--- src/rtl/mod_counter.sv ---
// ============================================================================
// mod_counter : prescaled up/down modulo-N counter with load, TC pulse, sticky OVF
// Optional MOD_COUNTER_SAT_EN adds SAT input (hold at bound instead of wrap)
// Revision 1.0
// ============================================================================
`default_nettype none

module mod_counter #(
    parameter int              WIDTH    = 4,
    parameter longint unsigned MODULUS  = 16,
    parameter int              PRESCALE = 1
) (
    input  logic             CLK,
    input  logic             RST_N,
    input  logic             EN,
    input  logic             UP,
    input  logic             LOAD,
    input  logic [WIDTH-1:0] D,
    input  logic             CLR,
`ifdef MOD_COUNTER_SAT_EN
    input  logic             SAT,
`endif
    output logic [WIDTH-1:0] Q,
    output logic             TC,
    output logic             OVF
);

    localparam int               c_PW      = (PRESCALE > 1) ? $clog2(PRESCALE) : 1;
    localparam logic [WIDTH-1:0] c_MAX     = WIDTH'(MODULUS - 64'd1);
    localparam logic [c_PW-1:0]  c_PRE_MAX = c_PW'(PRESCALE - 1);

    logic [WIDTH-1:0] count_q, count_d;
    logic [c_PW-1:0]  pre_q, pre_d;
    logic             tc_q, tc_d;
    logic             ovf_q, ovf_d;

    logic             step;
    logic             at_bound;
    logic             sat_w;

`ifdef MOD_COUNTER_SAT_EN
    assign sat_w = SAT;
`else
    assign sat_w = 1'b0;
`endif

    // With PRESCALE=1 the prescaler is pinned at 0 == c_PRE_MAX, so every EN cycle steps.
    assign step     = EN && !LOAD && (pre_q == c_PRE_MAX);
    assign at_bound = UP ? (count_q == c_MAX) : (count_q == '0);

    always_comb begin
        pre_d   = pre_q;
        count_d = count_q;
        if (LOAD) begin
            pre_d   = '0;
            count_d = (D > c_MAX) ? c_MAX : D;
        end else begin
            if (EN) begin
                pre_d = (pre_q == c_PRE_MAX) ? '0 : pre_q + c_PW'(1);
            end
            if (step) begin
                if (at_bound) begin
                    if (!sat_w) begin
                        count_d = UP ? '0 : c_MAX;
                    end
                end else begin
                    count_d = UP ? count_q + WIDTH'(1) : count_q - WIDTH'(1);
                end
            end
        end
        tc_d  = step && at_bound;
        // A new overflow event beats a coincident clear.
        ovf_d = tc_d || (ovf_q && !CLR);
    end

    always_ff @(posedge CLK) begin
        if (!RST_N) begin
            count_q <= '0;
            pre_q   <= '0;
            tc_q    <= 1'b0;
            ovf_q   <= 1'b0;
        end else begin
            count_q <= count_d;
            pre_q   <= pre_d;
            tc_q    <= tc_d;
            ovf_q   <= ovf_d;
        end
    end

    assign Q   = count_q;
    assign TC  = tc_q;
    assign OVF = ovf_q;

endmodule

`default_nettype wire

--- config.mk ---
export PLATFORM = ihp-sg13g2
export DESIGN_NAME = mod_counter
export DESIGN_NICKNAME = d
export VERILOG_FILES = /design/src/rtl/mod_counter.sv
export SDC_FILE = /design/constraint.sdc
export NUM_CORES = 1
export LEC_CHECK = 0
export BUFFER_PORTS_ARGS = -buffer_cell sg13g2_buf_2
export CORE_AREA = 20 20 83 86
export DETAILED_ROUTE_END_ITERATION = 10
export DIE_AREA = 0 0 103 106
export MAX_ROUTING_LAYER = Metal4
export PLACE_DENSITY_LB_ADDON = 0.25
export SLEW_MARGIN = 20
export SYNTH_ARGS = -nofsm -noshare
export SYNTH_HDL_FRONTEND = slang
export SYNTH_SLANG_ARGS = --single-unit
--- constraint.sdc ---
create_clock -name CLK -period 1.3 [get_ports CLK]
set_input_delay 0.195 -clock CLK [delete_from_list [all_inputs] [get_ports CLK]]
set_output_delay 0.195 -clock CLK [all_outputs]
set_load 0.005 [all_outputs]
==> metrics.md, run 1 <==
| Metric | Value |
|---|---|
| Status | `completed` |
| Synth top area cells | `dfrbpq_1 (47%), o21ai_1 (7.2%), xnor2_1 (4.6%), xor2_1 (4.6%), and3_1 (4.1%)` |
| VDD IR max | `~0.0016 V` |
| Least-Margin Pin Slew | `0.1498 ns` |
| CTS Buf Count | `3` |
| DR WL/cell | `roughly 23 um` |
| Die X | `103 um` |
| PortBufs | `15` |
| Critical path's largest stage delay | `approximately 0.27 ns` |
| Worst slack at placement | `between 0.4 and 0.5 ns` |
| Max-slew violation total from the final report | `0` |
| Total gr overflow | `0` |
| Slowest stage cell, crit path | `dfrbpq_1` |
| Power per Cell Area | `roughly 500 nW/um^2` |
| CP required | `1.32 ns` |
| Post-Synthesis Cells | `37` |
| Crit path arrival time | `just under 0.9 ns` |
| Initial antenna violation count | `0` |
| Final Hold Fails | `0` |
| Layout Nets | `just over 70` |
| Vias | `~320` |
| Final instance area | `just over 800 sq um` |
| CP delay by family, top | `flip-flops` |
| Initial DRC Count | `11` |
| GRT Total Usage | `~2.7%` |
| Hold_buf cts | `0` |
| Comb power frac | `about an eighth` |
| Die area | `roughly 11000 sq um` |
| Sequential area share after synthesis | `around 47%` |
| Gpl congestion | `0.6067` |
| Worst setup margin | `0.4389 ns` |
| Io pins | `16` |
| Clk root buf | `buf_2` |
| Row count | `16` |
| Setup-failing EPs final | `0` |
| Drt first pass iters | `4` |
| Switch share | `18.56%` |
| Ys Warns | `1` |
| Fmax | `1161 MHz` |
| Critical path fanouts, max | `7` |
| Critical Path End Type | `flop` |
| Worst setup SP type | `flop` |
| RR Startpoint | `Q[0]$_SDFFE_PN0P_` |
| Finished Layout Cells | `60` |
| Setup CP Type | `reg2reg` |
| Synth top area share | `a little under half` |
| Pleak | `roughly 180 nW` |
| Avg Cell Area, Syn | `between 15 and 20 sq um` |
| Placed inst area | `between 700 and 800 sq um` |
| Vias per cell | `roughly 5.3` |
| Fin Setup TNS | `0 ns` |
| Largest net degree at the start of global routing | `9` |
| Post-Syn Area | `between 600 and 700 sq um` |
| Layout fillers | `283` |
| Hold WC Path Type | `in2reg` |
| Final core utilization | `between 20% and 30%` |
| TritonCTS clock tree | `done` |
| Core area | `between 3000 and 4000 sq um` |
| Clk slew on worst S/H paths | `0.04 ns` |
| Placed cell count | `57` |
| Slew HR | `94.02%` |
| Max-fanout violation count | `0` |
| Cell internal pwr | `0.0003373 W` |
| Buffer and inverter count on the worst path | `0` |
| Final HPWL DP | `1157 um` |
| RSZ-0062 raised after global routing | `false` |
| Die Y | `roughly 110 um` |
| Synth cell types | `19` |
| Post-cts repair resize count | `0` |
| Worst-path cell chain | `and4_2 > o21ai_1 > xor2_1 > a21oi_1` |
| Post-CTS Setup Bufs | `0` |
| DRT Wirelength | `roughly 1400 um` |
| First-pass GRT wire length | `around 2100 um` |
| Clock sink total | `6` |
| Minimum clock period | `between 0.8 and 0.9 ns` |
| DRC violations left | `0` |
| Hold wc startpoint | `D[1]` |
| Layout cell share with drive strength beyond 1 | `35.00%` |
| Worst-Skew Late Latency | `roughly 0.14 ns` |
| Max-cap viol count | `0` |
| Area grow syn2layout | `31.88%` |
| DRT antenna net count | `0` |
| P_sw | `approximately 0.000077 W` |
| Clock share of power | `between 20% and 30%` |
| Fin crit share | `about two thirds` |
| Number of diodes | `0` |
| Cell taking the most area after synthesis | `dfrbpq_1` |
| #FFs+latches synth | `6` |
| Starting Density | `approximately 17%` |
| # Taps | `0` |
| CTS H-tree lvls | `1` |
| Number of global-route vias before repair | `333` |
| Seq pwr share | `between 60% and 70%` |
| Final Skew | `around 0.0034 ns` |
| Clk buf depth | `2` |
| Worst Setup SP | `Q[0]$_SDFFE_PN0P_` |
-- cell type report --
type,count,area [sq um],share of cell area [%]
Multi-Input combinational cell,28,313.9,38.02
Sequential cell,6,293.9,35.60
Timing Repair Buffer,15,136.1,16.48
Tie cell,6,43.55,5.275
Clock buffer,3,27.22,3.297
Inverter,2,10.89,1.319
-- power by group through the flow --
| stage | Clock, W | Combinational, W | Sequential, W |
|---|---|---|---|
| after detailed placement | 0 | 0.0000544 | 0.000276 |
| after floorplan | 0 | 0.0000277 | 0.000274 |
| after global placement | 0 | 0.0000549 | 0.000276 |
| after global routing | 0.0000956 | 0.0000596 | 0.000274 |
| after CTS | 0.0000881 | 0.0000546 | 0.000273 |
| final | 0.0000876 | 0.0000541 | 0.000273 |
-- routing by layer --
| layer | global-route usage (%) | wire length (um) |
|---|---|---|
| Metal5 | - | 0 |
| Metal4 | 0 | 8 |
| Metal3 | 4.147 | 857 |
| Metal2 | 3.310 | 527 |
-- through the flow --
step	hold WS [ns]	total power [W]
after detailed placement	0.3260	0.0003300
after floorplan	0.2815	0.0003014
after global placement	0.3185	0.0003305
after CTS	0.2515	0.0004156
after global routing	0.2539	0.0004288
final	0.2482	0.0004144
-- placed cells by master (no fill, tap or decap) --
master / n
o21ai_1: 5
mux2_2: 1
a21oi_1: 2
and4_2: 1
nor2b_1: 2
nand2_1: 2
and3_1: 2
xor2_1: 2
nor3_1: 1
nand4_1: 2
tiehi: 6
and2_1: 1
xnor2_1: 2
nand3_1: 2
inv_1: 2
nor2_1: 1
nor4_2: 1
a22oi_1: 1
dfrbpq_1: 6
buf_2: 18
-- Yosys cell counts --
master,instances
and2_1,1
a21oi_1,2
nor4_2,1
and4_2,1
nor3_1,1
tiehi,1
nor2_1,1
xnor2_1,2
nand4_1,2
nand3_1,2
o21ai_1,5
a22oi_1,1
and3_1,2
xor2_1,2
nand2_1,2
dfrbpq_1,6
inv_1,2
nor2b_1,2
mux2_2,1
-- tightest hold or removal path, cell delays in order --
cell and delay [ns]:
buf_2 0.06, nand3_1 0.04, nand3_1 0.07
-- worst paths after layout --
path	to	slack [ns]	cells past startpoint
worst min register to register	OVF$_SDFF_PN0_	0.34	2
worst min-delay path	Q[1]$_SDFFE_PN0P_	0.25	3
worst max-delay path	Q[3]$_SDFFE_PN0P_	0.44	4
worst max register to register	Q[3]$_SDFFE_PN0P_	0.44	4
-- flip-flops by register name, summed over array words and instances (netlist names) --
name and count:
Q 4, OVF 1, TC 1
-- logic make-up after synthesis --
family                 after synthesis  synth area share [%]
AND/OR/NAND/NOR                     15                 25.80
AO/OA/AOI/OAI                        8                 11.88
flip-flops                           6                 46.96
XOR/XNOR                             4                 9.276
buffers and inverters                2                 1.739
multiplexers                         1                 3.189
other                                1                 1.159
(Power assumes the default switching activity.)
==> inputs of run 2 (changes only) <==
Settings changed: ABC_AREA set to 1.
Clock period 1.3 ns to 0.8 ns, I/O delays scaled along.
==> metrics.md, run 2 <==
| Metric | Value |
|---|---|
| Max-fanout violation count | `0 (unchanged)` |
| Critical Path End Type | `flop` |
| Worst-Skew Late Latency | `0.14 ns (about the same)` |
| Drt first pass iters | `3 (-1)` |
| Status | `completed` |
| Max-cap viol count | `0 (unchanged)` |
| Vias | `380 (+19%)` |
| CP required | `0.82 ns (-0.50 ns)` |
| Power per Cell Area | `734.1 nW/um^2 (+46%)` |
| First-pass GRT wire length | `2404 um (+16%)` |
| Layout fillers | `283 (unchanged)` |
| Post-CTS Setup Bufs | `0 (unchanged)` |
| Number of global-route vias before repair | `409 (+23%)` |
| Die X | `103 um (unchanged)` |
| Area grow syn2layout | `35.25%` |
| Die area | `10920 sq um (unchanged)` |
| Top_reg_cell synth | `dfrbpq_1` |
| Largest net degree at the start of global routing | `8 (-1)` |
| Most frequent cells in the layout | `buf_2 (18), nand2_1 (8), tiehi (6)` |
| Total gr overflow | `0 (unchanged)` |
| Least-Margin Pin Slew | `0.1410 ns (-0.008879 ns)` |
| Main combinational cell family by area after synthesis | `simple AND/OR/NAND/NOR gates` |
| Layout Nets | `91 (+26%)` |
| Commonest non-fill, non-tap cell in the layout | `buf_2` |
| Hold_buf cts | `0 (unchanged)` |
| Top cells by count, synth | `nand2_1 (8), dfrbpq_1 (6), a21oi_1 (5), inv_1 (5)` |
| Final HPWL DP | `1364 um (+18%)` |
| Pleak | `177.8 nW (-3.7%)` |
| Vias per cell | `4.810 (-9.5%)` |
| Post-synthesis xor/xnor area fraction | `4.178% (-5.1 points)` |
| Die Y | `106 um (unchanged)` |
| Clk buf depth | `2 (unchanged)` |
| Critical path fanouts, max | `5 (-2)` |
| Fmax | `1341 MHz (+15%)` |
| Avg Cell Area, Syn | `13.63 sq um (-19%)` |
| # Taps | `0 (unchanged)` |
| Core area | `3774 sq um (unchanged)` |
| DRC violations left | `0 (unchanged)` |
| Number of diodes | `0 (unchanged)` |
| Setup CP Type | `reg2reg` |
| Compound-Gate Fraction of Synth Area | `18.00% (+6.1 points)` |
| Post-synthesis mux area share | `0% (-3.2 points)` |
| Slew HR | `94.38% (+0.35 points)` |
| RSZ-0062 raised after global routing | `true` |
| Max-slew violation total from the final report | `0 (unchanged)` |
| Starting Density | `18.41% (+1.8 points)` |
| Fin crit share | `93.21% (+27 points)` |
| Layout cell share with drive strength beyond 1 | `34.18% (-0.82 points)` |
| Clk slew on worst S/H paths | `0.04 ns (about the same)` |
| PortBufs | `15 (unchanged)` |
| TritonCTS clock tree | `done` |
| Total power | `0.0006899 W (+67%)` |
| Gpl congestion | `0.6497 (+7.1%)` |
| Max reg flops | `4 (unchanged)` |
| Crit path arrival time | `0.77 ns (-0.11 ns)` |
| Minimum clock period | `0.7457 ns (-0.1154 ns)` |
| CTS Buf Count | `3 (unchanged)` |
| Multi-input gate area | `352.0 sq um (+12%)` |
| VDD IR max | `0.004200 V (+170%)` |
| Storage cell area | `299.4 sq um (+1.9%)` |
| Row count | `16 (unchanged)` |
| CTS H-tree lvls | `1 (unchanged)` |
| Synth top area share | `42.30% (-4.7 points)` |
| Synth cell types | `19 (unchanged)` |
| DR WL/cell | `20.37 um (-12%)` |
| Hold WC Path Type | `in2reg` |
| Dominant cell by count in the synthesized netlist | `nand2_1` |
| GRT Total Usage | `3.045% (+0.37 points)` |
| Simple-gate share of the synthesized area | `27.94% (+2.1 points)` |
| Clock sink total | `6 (unchanged)` |
| Initial antenna violation count | `0 (unchanged)` |
| Ys Warns | `1 (unchanged)` |
| Clk root buf | `buf_2` |
| Io pins | `16 (unchanged)` |
| Post-Synthesis Cells | `51 (+38%)` |
| DRT Wirelength | `1609 um (+16%)` |
| Synth top area cells | `dfrbpq_1 (42%), nand2_1 (8.4%), a21oi_1 (6.5%), nand3_1 (5.2%), a22oi_1 (4.7%)` |
| Final hold slack | `0.1416 ns (-0.1066 ns)` |
| Post-Syn Area | `694.9 sq um (+11%)` |
| Worst setup SP type | `flop` |
| Final Hold Fails | `0 (unchanged)` |
| Cell taking the most area after synthesis | `dfrbpq_1` |
| Sequential area share after synthesis | `42.30% (-4.7 points)` |
| Setup-failing EPs final | `0 (unchanged)` |
| Initial DRC Count | `20 (+9)` |
| #FFs+latches synth | `6 (unchanged)` |
| DRT antenna net count | `0 (unchanged)` |
| Final Skew | `0.002848 ns (-0.0005896 ns)` |
run 2: cell count changes in the layout (fill, tap and decap cells not counted), moves of 3 or more:
cell	delta
dfrbpq_2	+3
inv_1	+3
o21ai_1	-3
nor2_1	+3
buf_1	+5
a21oi_1	+3
nand2_1	+6
dfrbpq_1	-3
run 2: cell type report:
| class | count | share of cell area (%) |
|---|---|---|
| multi-input combinational | 37 | 37.45 |
| clock buffer | 3 | 2.896 |
| tie | 6 | 4.633 |
| inverter | 7 | 4.826 |
| sequential | 6 | 31.85 |
| timing repair buffer | 20 | 18.34 |
run 2: final timing paths:
| check | startpoint | end | slack (ns) | depth (start not counted) |
|---|---|---|---|---|
| worst max-delay path | Q[1]$_SDFFE_PN0P_ | Q[3]$_SDFFE_PN0P_ | 0.05 | 7 |
| worst min-delay path | RST_N | TC$_SDFF_PN0_ | 0.14 | 2 |
| worst max register to register | Q[1]$_SDFFE_PN0P_ | Q[3]$_SDFFE_PN0P_ | 0.05 | 7 |
| worst min register to register | OVF$_SDFF_PN0_ | OVF$_SDFF_PN0_ | 0.32 | 2 |
run 2: where the power goes:
part	total [W]	internal, W	switching, W
Sequential	0.000442	0.000429	0.0000124
Combinational	0.000111	0.0000533	0.0000579
Clock	0.000137	0.0000735	0.0000634
Total	0.000690	0.000556	0.000134
run 2: critical path: stages, from the launching register on:
cell and delay [ns]:
dfrbpq_2 0.21, nor2_2 0.08, nand2_1 0.05, nand2_1 0.05
nand2_1 0.05, nand2_1 0.04, nand3_1 0.08, a21oi_1 0.07
run 2: per-stage QoR:
stage | instance area [sq um] | TNS (ns) | worst slack [ns] | utilization [%] | std cells
floorplan | 731.2 | 0 | 0.05565 | - | 56
global placement | 910.8 | -0.02159 | -0.02159 | 24.13 | 77
detailed placement | 910.8 | -0.02304 | -0.02304 | 24.13 | 77
CTS | 932.6 | 0 | 0.02006 | 24.71 | 79
global route | 939.9 | -0.02329 | -0.01234 | 24.90 | 79
finish | 939.9 | 0 | 0.05432 | 24.90 | 79
run 2: cell families after synthesis:
kind of cell           after synthesis
AND/OR/NAND/NOR                     23
flip-flops                           6
other                                1
AO/OA/AOI/OAI                       12
XOR/XNOR                             2
buffers and inverters                7
run 2: routing by layer:
metal | wire [um] | track usage, % | share of wire, %
Metal2 | 915 | 5.517 | 57
Metal3 | 694 | 3.456 | 43
Metal4 | 0 | 0 | 0
Metal5 | 0 | - | 0
run 2: repair_timing:
action / in CTS / in global routing
resized for setup: 1 / 3
setup endpoints to repair: 2 / 3
pin swaps: 0 / 3
==> inputs of run 3 (changes only) <==
Settings changed: PLACE_DENSITY_LB_ADDON 0.25 to not set.
==> metrics.md, run 3 (synthesized netlist as in run 2, its figures left out) <==
| Metric | Value |
|---|---|
| Die X | `103 um (unchanged)` |
| Drt first pass iters | `4 (+1)` |
| Fmax | `1283 MHz (-4.3%)` |
| Cell internal pwr | `0.0005562 W (about the same)` |
| PortBufs | `15 (unchanged)` |
| Clock sink total | `6 (unchanged)` |
| Buffer and inverter count on the worst path | `0 (unchanged)` |
| Pleak | `177.6 nW (-0.11%)` |
| RSZ-0062 raised after global routing | `true` |
| Core area | `3774 sq um (unchanged)` |
| Top layer in use | `Metal4` |
| P_sw | `0.0001465 W (+9.6%)` |
| CTS H-tree lvls | `1 (unchanged)` |
| Worst setup SP type | `flop` |
| CP delay by family, top | `simple AND/OR/NAND/NOR gates` |
| Routed wl Metal3 | `794 um (+14%)` |
| DRC violations left | `0 (unchanged)` |
| Final Hold Fails | `0 (unchanged)` |
| Placed cell count | `73 (-5.2%)` |
| Fin crit share | `97.43% (+4.2 points)` |
| Largest net degree at the start of global routing | `8 (unchanged)` |
| Total gr overflow | `0 (unchanged)` |
| Vias | `396 (+4.2%)` |
| Setup CP Type | `reg2reg` |
| TritonCTS clock tree | `done` |
| Die Y | `106 um (unchanged)` |
| CTS Buf Count | `3 (unchanged)` |
| Io pins | `16 (unchanged)` |
| Area grow syn2layout | `35.51%` |
| Number of diodes | `0 (unchanged)` |
| Number of global-route vias before repair | `429 (+4.9%)` |
| Final instance area | `941.7 sq um (+0.19%)` |
| DR WL/cell | `21.23 um (+4.3%)` |
| Slowest stage cell, crit path | `dfrbpq_2` |
| First-pass GRT wire length | `2577 um (+7.2%)` |
| Placed inst area | `881.8 sq um (-3.2%)` |
| Minimum clock period | `0.7794 ns (+0.03376 ns)` |
| Seq pwr share | `62.8% (-1.2 points)` |
| Max reg flops | `4 (unchanged)` |
| DRT antenna net count | `0 (unchanged)` |
| Metal4 Routed Length | `20 um (+20 um)` |
| Max-cap viol count | `0 (unchanged)` |
| DRT Wirelength | `1635 um (+1.6%)` |
| GRT Total Usage | `3.181% (+0.14 points)` |
| Status | `completed` |
| Switch share | `20.84% (+1.5 points)` |
| Worst-path cell chain | `nor2_2 > nand2_2 > nand2_2 > nand2_1 > nand2_1 > nand3_1 > a21oi_1` |
| Most frequent cells in the layout | `buf_2 (19), tiehi (6), nand2_1 (6), a21oi_1 (5), inv_1 (5)` |
| Wl on Metal2 | `820 um (-10%)` |
| Die area | `10920 sq um (unchanged)` |
| Slew HR | `94.51% (+0.13 points)` |
| Finished Layout Cells | `77 (-2.5%)` |
| Max-slew violation total from the final report | `0 (unchanged)` |
| CP required | `0.82 ns (about the same)` |
| Crit path arrival time | `0.80 ns (+0.03 ns)` |
| Critical Path End Type | `flop` |
| # Taps | `0 (unchanged)` |
| Commonest non-fill, non-tap cell in the layout | `buf_2` |
| Vias per cell | `5.143 (+6.9%)` |
| Clk buf depth | `2 (unchanged)` |
| Final Skew | `0.008553 ns (+0.005705 ns)` |
| Setup-failing EPs final | `0 (unchanged)` |
| Initial antenna violation count | `0 (unchanged)` |
| Layout fillers | `282 (-0.35%)` |
| Starting Density | `18.41% (unchanged)` |
| Worst-Skew Late Latency | `0.15 ns (about the same)` |
| Critical path's largest stage delay | `0.21 ns (about the same)` |
| Power per Cell Area | `746.5 nW/um^2 (+1.7%)` |
| Clk slew on worst S/H paths | `0.04 ns (about the same)` |
| Layout Nets | `89 (-2.2%)` |
| Gpl congestion | `0.6513 (+0.25%)` |
| Max-fanout violation count | `0 (unchanged)` |
| VDD IR max | `0.002515 V (-40%)` |
| Clk root buf | `buf_2` |
| Row count | `16 (unchanged)` |
| Hold WC Path Type | `in2reg` |
| Critical path fanouts, max | `4 (-1)` |
| Total power | `0.0007029 W (+1.9%)` |
| Comb power frac | `16.6% (+0.5 points)` |
| Least-Margin Pin Slew | `0.1376 ns (-0.003333 ns)` |
| Layout cell share with drive strength beyond 1 | `41.56% (+7.4 points)` |
| Initial DRC Count | `22 (+10%)` |
| Clock share of power | `20.6% (+0.7 points)` |
## run 3: cell count changes in the layout (fill, tap and decap cells not counted), sizes merged
cell | previous run | this run
buf | 23 | 21
## run 3: worst paths after layout
kind         slack [ns]  depth (start not counted)         startpoint           endpoint
min                0.15                          2              RST_N      TC$_SDFF_PN0_
max reg2reg        0.02                          7  Q[1]$_SDFFE_PN0P_  Q[3]$_SDFFE_PN0P_
max                0.02                          7  Q[1]$_SDFFE_PN0P_  Q[3]$_SDFFE_PN0P_
min reg2reg        0.32                          2     OVF$_SDFF_PN0_     OVF$_SDFF_PN0_
## run 3: layout make-up
class,instances,area [sq um],area share [%]
Sequential cell,6,299.4,31.79
Multi-Input combinational cell,37,366.5,38.92
Tie cell,6,43.55,4.624
Timing Repair Buffer,18,159.7,16.96
Inverter,7,45.36,4.817
Clock buffer,3,27.22,2.890
## run 3: timing repair
action | in CTS | in global routing
cloned | 0 | 0
endpoints found under the setup margin | 1 | 4
gates resized for setup | 2 | 7
hold buffers | 0 | 0
endpoints found under the hold margin | 0 | 0
setup buffers | 0 | 1
pin swaps | 0 | 5
## run 3: power groups by stage
stage	Sequential (W)	Clock, W	Combinational, W
floorplan	0.000441	0	0.0000595
global placement	0.000442	0	0.000105
detailed placement	0.000443	0	0.000106
CTS	0.000441	0.000145	0.000107
global route	0.000443	0.000157	0.000133
finish	0.000441	0.000145	0.000117
## run 3: worst register-to-register path: cells and delay by family (launching register included)
family           cells  stage delay (ns)
AND/OR/NAND/NOR      6             0.34
flip-flops           1             0.21
AO/OA/AOI/OAI        1             0.09
## run 3: metal layers
metal	track usage (%)	vias to the layer above
Metal5	-	-
Metal3	3.917	6
Metal1	-	222
Metal4	0	0
Metal2	5.333	168
## run 3: metrics by stage
step / worst slack (ns) / hold slack [ns] / util, % / setup TNS [ns]
global placement: 0.01848 / 0.3005 / 23.37 / 0
global route: -0.08694 / 0.1533 / 24.95 / -0.1488
finish: 0.02056 / 0.1509 / 24.95 / 0
detailed placement: 0.006797 / 0.2994 / 23.37 / 0
floorplan: 0.05565 / 0.2155 / - / 0
CTS: 0.01883 / 0.1479 / 24.18 / 0
